$ cat src/rtl/gate_lib_pkg.sv
// Shared constants for the gate-level datapath library cells.
package gate_lib_pkg;

  localparam int   DEF_CNT_W    = 8;
  // NAND of the idle inputs (0,0); reset value of every registered NAND output.
  localparam logic NAND_RST_VAL = 1'b1;

endpackage

$ cat src/rtl/nand_1b.sv
// Two-input NAND primitive; every other gate in the cell is composed of these.
module nand_1b (
  input  logic a,
  input  logic b,
  output logic o
);

  assign o = ~(a & b);

endmodule

$ cat src/rtl/nand_1b_cell.sv
// Single-bit NAND cell: NAND-only derived gates, registered NAND output and
// a saturating toggle counter for activity/coverage checks.
module nand_1b_cell
  import gate_lib_pkg::*;
#(
  parameter int CNT_W = DEF_CNT_W
) (
  input  logic             clk,
  input  logic             rst_n,
  input  logic             x,
  input  logic             y,
  output logic             o,
  output logic             not_x,
  output logic             and_o,
  output logic             or_o,
  output logic             nor_o,
  output logic             xor_o,
  output logic             xnor_o,
  output logic             o_q,
  input  logic             cnt_clr,
  output logic [CNT_W-1:0] tog_cnt
);

  localparam logic [CNT_W-1:0] CNT_MAX = '1;

  logic not_y;
  logic xor_l;
  logic xor_r;
  logic o_q_reg;
  logic [CNT_W-1:0] tog_cnt_reg;

  nand_1b u_nand   (.a(x),     .b(y),     .o(o));
  nand_1b u_not_x  (.a(x),     .b(x),     .o(not_x));
  nand_1b u_not_y  (.a(y),     .b(y),     .o(not_y));
  nand_1b u_and    (.a(o),     .b(o),     .o(and_o));
  nand_1b u_or     (.a(not_x), .b(not_y), .o(or_o));
  nand_1b u_nor    (.a(or_o),  .b(or_o),  .o(nor_o));

  // Classic 4-NAND XOR; the first NAND of the structure is the shared o.
  nand_1b u_xor_l  (.a(x),     .b(o),     .o(xor_l));
  nand_1b u_xor_r  (.a(y),     .b(o),     .o(xor_r));
  nand_1b u_xor    (.a(xor_l), .b(xor_r), .o(xor_o));
  nand_1b u_xnor   (.a(xor_o), .b(xor_o), .o(xnor_o));

  // Clear beats a same-edge toggle; the counter sticks at all-ones.
  always_ff @(posedge clk or negedge rst_n) begin
    if (!rst_n) begin
      o_q_reg     <= NAND_RST_VAL;
      tog_cnt_reg <= '0;
    end else begin
      o_q_reg <= o;
      if (cnt_clr) begin
        tog_cnt_reg <= '0;
      end else if ((o != o_q_reg) && (tog_cnt_reg != CNT_MAX)) begin
        tog_cnt_reg <= tog_cnt_reg + 1'b1;
      end
    end
  end

  assign o_q     = o_q_reg;
  assign tog_cnt = tog_cnt_reg;

endmodule

$ cat config.mk
export PLATFORM = asap7
export DESIGN_NAME = nand_1b_cell
export DESIGN_NICKNAME = d
export VERILOG_FILES = /design/src/rtl/gate_lib_pkg.sv /design/src/rtl/nand_1b.sv /design/src/rtl/nand_1b_cell.sv
export SDC_FILE = /design/constraint.sdc
export NUM_CORES = 1
export LEC_CHECK = 0
export ABC_AREA = 1
export BUFFER_PORTS_ARGS = -buffer_cell BUFx3_ASAP7_75t_R
export CORE_UTILIZATION = 46
export CORNER = BC
export CTS_CLUSTER_SIZE = 16
export DETAILED_ROUTE_END_ITERATION = 10
export GPL_TIMING_DRIVEN = 0
export PLACE_DENSITY_LB_ADDON = 0.1
export SETUP_SLACK_MARGIN = 40.0
export SYNTH_ARGS = -nofsm -noshare
export SYNTH_HDL_FRONTEND = slang
export SYNTH_SLANG_ARGS = --single-unit
$ cat constraint.sdc
# times in ps, capacitances in fF
create_clock -name clk -period 170 [get_ports clk]
set_clock_uncertainty 15 [all_clocks]
set_input_delay 17 -clock clk [delete_from_list [all_inputs] [get_ports clk]]
set_output_delay 17 -clock clk [all_outputs]
set_load 5 [all_outputs]
### Word-level counts from Yosys, hierarchy flattened

Index checks and enable logic that the tools add are counted.

* bits in registers: 9
* latch bits: 0
* memory bits (writable): 0
* bits in read-only memories: 0
* output and inout port bits: 16
* word-level logic and storage cells: 21
* memories: 0

* add/sub/neg operators: 1
* multipliers: 0
* div/mod/pow operators: 0
* $lt $le $gt $ge: 0
* equal/unequal tests: 2
* shift operators: 0
* mux-type cells: 2
* bitwise gates (word level): 12
* reductions and logical operators: 2

Operators with widths (count)
* two-way mux 8 bit: 2
* adder 8 x 1 -> 8 bit, second input constant: 1
* != test 8 bit, second input constant: 1
* NOT 1 bit: 7
* AND 1 bit: 5
* nonzero test 2 bit: 1
* logical AND 1 bit: 1
* != test 1 bit: 1

### Depth between registers and ports, before layout

Gate-level depths: netlist of run 1.

* depth in word-level cells: 6
* depth in mapped cells: 7

### Hierarchy

Synthesis of run 1 repeated with hierarchy kept, for this count alone.

* cell total of the unflattened synthesis: 75
* area total of the unflattened synthesis: 10.235 µm²

Modules (own cells, without submodules)
* nand_1b_cell: instances 1, cells each 65, area an instance 8.777 µm², sequential area each 3.412 µm²
* nand_1b: instances 10, cells each 1, area an instance 0.146 µm², sequential area each 0.000 µm²

### Worst setup path after synthesis of run 1

Ideal clock, no wire load.

* path type: flip-flop to flip-flop
* start point: reg tog_cnt_reg[1] (netlist: tog_cnt[1])
* end point: reg tog_cnt_reg[1] (netlist: tog_cnt[1])
* arrival time: 143.5 ps
* slack: -3.5 ps
* cell stages (with the launch flop): 7
* buffers on the path: 0
* clock period less this slack: 173.5 ps
* path through: DFFASRHQNx1 > NOR2x2 > NAND2x2 > NOR2x2 > NOR3x1 > NAND2x1 > NAND2x1

* cells in the longest elaborated chain, start to end: 3

RTL lines
* start: declaration: RTL line nand_1b_cell.sv:30 `logic [CNT_W-1:0] tog_cnt_reg;`
* start signal: assignment: RTL line nand_1b_cell.sv:55 `tog_cnt_reg <= tog_cnt_reg + 1'b1;`
* adder 8 x 1 -> 8 bit or != test 8 bit (tied branches): RTL line nand_1b_cell.sv:55, nand_1b_cell.sv:54
* two-way mux 8 bit or logical AND 1 bit (tied branches): RTL line nand_1b_cell.sv:54 `end else if ((o != o_q_reg) && (tog_cnt_reg != CNT_MAX)) begin`
* two-way mux 8 bit or nonzero test 2 bit (tied branches)

Parallel ways exist; a longest one is shown, timed or not. The select of a mux whose other input is x is not followed.
A chain may end at the register's enable or synchronous reset.

### Worst setup path in the final report of run 1

* start point: reg tog_cnt_reg[2] (netlist: tog_cnt[2])
* end point: reg tog_cnt_reg[5] (netlist: tog_cnt[5])

Same word-level chain as after synthesis.

==> results of run 1 <==
[worst reg2reg max path, stage delays in order (launching register included)]
cell and delay [ps]:
DFFASRHQNx1_ASAP7_75t_R 49, NOR2x1_ASAP7_75t_R 22, AND2x4_ASAP7_75t_R 19, NAND2x2_ASAP7_75t_R 7, AOI21x1_ASAP7_75t_R 11, BUFx3_ASAP7_75t_R 20
NAND2x1_ASAP7_75t_R 10, NAND2x1_ASAP7_75t_R 8
[synth_stat cells (all sizes together)]
cell type / count / area, µm²
TIEHI: 1 / 0.0437
XOR2: 6 / 0.977
NAND2: 22 / 2.10
AND2: 2 / 0.175
BUF: 2 / 0.175
OAI21: 1 / 0.117
NAND3: 3 / 0.481
INV: 17 / 0.773
AOI21: 5 / 0.583
NOR3: 2 / 0.321
DFFASRHQN: 9 / 3.41
NOR2: 10 / 0.991
[layout make-up]
type | instances | area, µm² | area share, %
multi-input cells | 51 | 6.18 | 35.0
repair buffers | 54 | 5.21 | 29.4
flip-flops and latches | 9 | 3.41 | 19.3
inverters | 17 | 1.04 | 5.85
well taps | 34 | 0.991 | 5.61
tie cells | 9 | 0.394 | 2.23
clock buffers | 4 | 0.292 | 1.65
plain buffers | 2 | 0.175 | 0.989
[worst paths after layout]
path                                 start  slack, ps  cells past startpoint         end
worst min-delay path                 rst_n          4                      4  tog_cnt[3]
worst max-delay path            tog_cnt[2]         -2                      7  tog_cnt[5]
worst min register to register  tog_cnt[7]         48                      3  tog_cnt[7]
min in group clk                   cnt_clr          6                      4  tog_cnt[7]
worst max register to register  tog_cnt[2]         -2                      7  tog_cnt[5]
max in group asynchronous            rst_n        112                      4         o_q
[kinds of logic after synthesis]
logic type,Yosys count,share of synthesized area (%)
simple gates,39,40.1
other cells,1,0.431
flops,9,33.6
compound gates,6,6.90
buf+inv,19,9.34
xor+xnor,6,9.63
[layer usage]
metal  vias up  global-route usage (%)  part of all wire, %
M2         462                    13.2                   33
M6           0                       0                    0
M7           -                       0                    0
M4          18                    2.43                  7.6
M1         349                       -                    -
M5           0                    4.28                  7.1
M3          41                    14.2                   52
[stage by stage]
step,worst slack [ps],total power (µW),setup TNS [ps]
floorplan,1.59,161,0
global placement,-9.71,187,-58.9
detailed placement,-8.90,188,-55.3
CTS,4.28,312,0
global route,-8.09,324,-39.4
finish,-1.99,315,-7.23
[report_power, final]
group,internal (µW),switching [µW],leakage (µW)
clock,31.1,29.8,0.000174
sequential,62.5,4.94,0.000940
combinational,92.4,94.3,0.0110
total,186,129,0.0121
[placed cells by master, fill, tap and decap left out, types with 5 or more instances in the layout]
master                   instances
AOI21x1_ASAP7_75t_R              5
BUFx2_ASAP7_75t_R               11
BUFx3_ASAP7_75t_R               39
BUFx6f_ASAP7_75t_R              10
DFFASRHQNx1_ASAP7_75t_R          9
INVx1_ASAP7_75t_R                7
INVx3_ASAP7_75t_R                6
NAND2x1_ASAP7_75t_R             18
NOR2x1_ASAP7_75t_R               7
TIEHIx1_ASAP7_75t_R              9
XOR2x2_ASAP7_75t_R               5
[what timing repair did]
| item | 4_1_cts | 5_1_grt |
|---|---|---|
| hold buffers | 7 | 0 |
| endpoints found under the hold margin | 12 | 0 |
| setup buffers | 24 | 4 |
| endpoints found under the setup margin | 17 | 17 |
| pin swaps | 10 | 10 |
| gates resized for setup | 35 | 2 |
==> impl_results.rst, run 1 <==
.. list-table::
   :header-rows: 1

   * - Metric
     - Value
   * - Vias
     - 870
   * - Fin. max-slew vios
     - 0
   * - Area growth from synthesis to layout
     - 74.3%
   * - Fraction of the core area covered by cells at the end of the flow
     - 83.0%
   * - Post-route standard cell area excluding fillers
     - 17.7 µm²
   * - Sum of routed wire segments on M2
     - 73 µm
   * - Drt via density
     - 4.83
   * - Capturing element type of the critical path
     - flop
   * - Critical path peak fanout
     - 4
   * - TritonCTS clock tree
     - built
   * - Slew @ Worst Pin
     - 32.7 ps
   * - Leakage
     - 0.0121 µW
   * - Buffers and inverters on the worst path
     - 1
   * - Die width
     - 6.70 µm
   * - Setup Crit Path Kind
     - reg -> reg
   * - Slowest library cell on the worst path
     - DFFASRHQNx1_ASAP7_75t_R
   * - Peak VDD IR
     - 0.00933 V
   * - Number of cells in the finished layout apart from fillers
     - 180
   * - Maximum capacitance violations
     - 0
   * - Largest stage delay, worst path
     - 49 ps
   * - Net total in the final layout
     - 152
   * - Hold Slack
     - 4.21 ps
   * - Routed WL per cell
     - 1.24 µm
   * - Routed wire length
     - 224 µm
   * - Register clock-pin slew on the reported worst setup and hold paths
     - 14 ps
   * - Sequential element share of the synthesized area
     - 33.6%
   * - TritonCTS Buffers
     - 3
   * - WP data arrival
     - 174 ps
   * - Placed cell count
     - 141
   * - Syn Area/Cell
     - 0.127 µm²
   * - Chip Height
     - 6.70 µm
   * - Routed wire length on M4
     - 17 µm
   * - Die footprint
     - 44.8 µm²
   * - Residual DRC count
     - 0
   * - Routability congestion estimate from global placement
     - 0.518
   * - Total routing usage reported by global routing
     - 6.93%
   * - Number of buffers on the longest clock path
     - 2
   * - Clock tree root buffer cell
     - BUFx2_ASAP7_75t_R
   * - Run status
     - complete, but fails checks
   * - Top-Level Pins
     - 21
   * - Tmin final
     - 172 ps
   * - Cells traversed along the worst timing path
     - NOR2x1 -> AND2x4 -> NAND2x2 -> AOI21x1 -> BUFx3 -> NAND2x1 -> NAND2x1
   * - PnR worst setup slack
     - -1.99 ps
   * - Starting Density
     - 47.6%
   * - Largest register FFs
     - 8
   * - Peak clock frequency supported by timing
     - 5810 MHz
   * - Number of port buffers
     - 19
   * - Unrepaired setup endpoints after global routing
     - yes
   * - Largest net degree at the start of global routing
     - 10
   * - Tightest Hold Check Type
     - in -> async
   * - Post-Place Cell Area
     - 13.4 µm²
   * - Count of endpoints failing hold in the final timing report
     - 0
   * - Global-route wire length before repair
     - 373 µm
   * - Clk sink count
     - 9
   * - Total inserted antenna cells
     - 0
   * - Via count of the first global-routing pass
     - 889
   * - Number of routed nets with antenna violations
     - 0
   * - M3 wire length
     - 116 µm
   * - Fraction of layout instances using a drive strength above 1
     - 58.9%
   * - Synth cell types
     - 16
   * - Initial DRT Pass Iterations
     - 2
   * - Power Density
     - 17800 nW/µm²
   * - CP most frequent cell
     - NAND2x1_ASAP7_75t_R
   * - Total of endpoints with negative setup slack in the final report
     - 4
   * - GRT overflow
     - 0
   * - Top Family by Delay on Critical Path
     - simple AND/OR/NAND/NOR gates
   * - Violated checks
     - setup timing
   * - Critical Path Source Type
     - flop
   * - Clock latency of the later-clocked register in the worst-skew pair
     - 29 ps
   * - Number of H-tree levels
     - 1
   * - Row count
     - 17
   * - Worst slew margin relative to its limit
     - 89.8%
   * - Netlist Area Pre-Place
     - 10.1 µm²
   * - Final-layout fill cell count
     - 103
   * - Hpwl dp
     - 140 µm
   * - Number of flip-flops and latches in the synthesized netlist
     - 9
   * - Share of the clock period used by the worst path
     - 101%
   * - Number of DRC violations after detailed-routing iteration 0
     - 2
   * - Number of standard cells after synthesis
     - 80
   * - CP required
     - 172 ps
   * - Synth warnings
     - 1
   * - Area of the core region
     - 21.3 µm²
(Power assumes the default switching activity.)
==> run 2: changes to the inputs <==
- CELL_PAD_IN_SITES_DETAIL_PLACEMENT: default -> 1
- CELL_PAD_IN_SITES_GLOBAL_PLACEMENT: default -> 2
- CORE_UTILIZATION: 46 -> 29
==> run 2 against run 1 <==
Compared with the run above: the run now ends clean; die area rose by 40%; non-clock buffer count rose by 2; sequential cell count stayed put; final area rose by 2.4%; largest cell class unchanged; largest power group unchanged.
==> impl_results.rst, run 2 (synthesis gave the netlist of run 1 again) <==
.. list-table::
   :header-rows: 1

   * - Metric
     - Value
   * - Run status
     - finished clean
   * - Number of buffers on the longest clock path
     - 2
   * - Maximum capacitance violations
     - 0
   * - Post-Place Cell Area
     - 13.6 µm²
   * - Routed WL per cell
     - 1.23 µm
   * - Count of endpoints failing hold in the final timing report
     - 0
   * - Number of port buffers
     - 19
   * - Area growth from synthesis to layout
     - 78.4%
   * - Tmin final
     - 168 ps
   * - Initial DRT Pass Iterations
     - 2
   * - Number of routed nets with antenna violations
     - 0
   * - Switching power share of the total
     - 39.8%
   * - Drt via density
     - 4.54
   * - Power Density
     - 17800 nW/µm²
   * - GRT overflow
     - 0
   * - Largest register FFs
     - 8
   * - Unrepaired setup endpoints after global routing
     - yes
   * - Capturing element type of the critical path
     - flop
   * - Starting Density
     - 30.4%
   * - WP data arrival
     - 171 ps
   * - Slew @ Worst Pin
     - 42.3 ps
   * - Register clock-pin slew on the reported worst setup and hold paths
     - 14 ps
   * - Number of DRC violations after detailed-routing iteration 0
     - 14
   * - Routability congestion estimate from global placement
     - 0.462
   * - Top-Level Pins
     - 21
   * - Fin. max-slew vios
     - 0
   * - TritonCTS Buffers
     - 3
   * - Chip Height
     - 7.92 µm
   * - Fraction of layout instances using a drive strength above 1
     - 60.1%
   * - Peak VDD IR
     - 0.0135 V
   * - Largest net degree at the start of global routing
     - 10
   * - Worst slew margin relative to its limit
     - 86.8%
   * - Hpwl dp
     - 162 µm
   * - Switching Power
     - 129 µW
   * - Routed wire length
     - 234 µm
   * - Most frequent cells in the layout
     - BUFx3_ASAP7_75t_R, NAND2x1_ASAP7_75t_R, BUFx6f_ASAP7_75t_R
   * - Critical path peak fanout
     - 6
   * - Clk sink count
     - 9
   * - Global-route wire length before repair
     - 400 µm
   * - Clock latency of the later-clocked register in the worst-skew pair
     - 29 ps
   * - Row count
     - 21
   * - Tightest Hold Check Type
     - in -> reg
   * - Area of the core region
     - 33.4 µm²
   * - CP required
     - 173 ps
   * - Vias
     - 862
   * - Critical Path Source Type
     - flop
   * - Setup Crit Path Kind
     - reg -> reg
   * - TritonCTS clock tree
     - built
   * - Die width
     - 7.92 µm
   * - Leakage
     - 0.0125 µW
   * - Total inserted antenna cells
     - 0
   * - Total of endpoints with negative setup slack in the final report
     - 0
   * - Number of cells in the finished layout apart from fillers
     - 190
   * - Internal
     - 195 µW
   * - Peak clock frequency supported by timing
     - 5940 MHz
   * - Number of H-tree levels
     - 1
   * - Total design power
     - 323 µW
   * - Via count of the first global-routing pass
     - 906
   * - Die footprint
     - 62.6 µm²
   * - Clock tree root buffer cell
     - BUFx2_ASAP7_75t_R
   * - Share of the clock period used by the worst path
     - 99.0%
   * - Clk network pwr share
     - 19.2%
   * - Placed cell count
     - 149
   * - Post-route standard cell area excluding fillers
     - 18.1 µm²
   * - Logic gate share of total power
     - 60.0%
   * - Residual DRC count
     - 0
   * - Total routing usage reported by global routing
     - 5.40%
   * - Commonest non-fill, non-tap cell in the layout
     - BUFx3_ASAP7_75t_R
   * - Net total in the final layout
     - 154
   * - Share of total power in sequential cells
     - 20.8%
run 2: what timing repair did:
item	4_1_cts	5_1_grt
resized for setup	39	1
hold buffers	7	0
endpoints found under the setup margin	17	17
setup buffers	24	6
pin swaps	7	3
hold endpoints to repair	12	0
run 2: area by class of cell:
cell class	count	area (µm²)
Inverter	17	1.06
Tie cell	9	0.394
Sequential cell	9	3.41
Timing Repair Buffer	56	5.50
Multi-Input combinational cell	51	6.05
Clock buffer	4	0.292
Tap cell	42	1.22
Buffer	2	0.175
Fill cell	262	15.3
run 2: per-stage QoR:
step / worst slack [ps] / TNS (ps) / utilization, % / hold slack, ps
floorplan: 1.59 / 0 / - / -23.8
global placement: -10.9 / -66.0 / 40.9 / 5.38
detailed placement: -14.2 / -84.4 / 40.9 / 5.48
CTS: -1.95 / -8.62 / 52.6 / 0.522
global route: -4.93 / -26.3 / 54.3 / 0.505
finish: 1.69 / 0 / 54.3 / 0.287
run 2: worst max-delay path, cell delays in order, from the launching register on:
cell and delay, ps:
DFFASRHQNx1_ASAP7_75t_R 46, NOR2x1_ASAP7_75t_R 16, NAND2x1_ASAP7_75t_R 15, INVx2_ASAP7_75t_R 10, NAND2x2_ASAP7_75t_R 8, AOI21x1_ASAP7_75t_R 10
BUFx6f_ASAP7_75t_R 16, NAND2x1_ASAP7_75t_R 8, NAND2x1_ASAP7_75t_R 8
run 2: power groups by stage:
stage	Combinational (µW)	Clock, µW	Sequential [µW]
after global routing	202	66.0	67.5
after CTS	183	62.6	67.1
after floorplan	90.8	0	70.2
final	194	62.1	67.1
after detailed placement	119	0	70.9
after global placement	118	0	70.6
run 2: worst paths after layout:
path	slack (ps)	cells past startpoint	start	endpoint
max	2	8	tog_cnt[5]	tog_cnt[2]
min	0.3	4	cnt_clr	tog_cnt[6]
max reg2reg	2	8	tog_cnt[5]	tog_cnt[2]
min reg2reg	49	3	tog_cnt[7]	tog_cnt[7]
max in group asynchronous	112	4	rst_n	o_q
min in group asynchronous	4	4	rst_n	tog_cnt[5]
run 2: per-layer routing:
| metal | vias to the layer above | global-route usage [%] | wire (µm) |
|---|---|---|---|
| M1 | 354 | - | - |
| M2 | 460 | 10.5 | 88 |
| M3 | 28 | 11.3 | 119 |
| M4 | 20 | 1.86 | 10 |
| M5 | 0 | 2.71 | 15 |
| M6 | 0 | 0 | 0 |
| M7 | - | 0 | 0 |
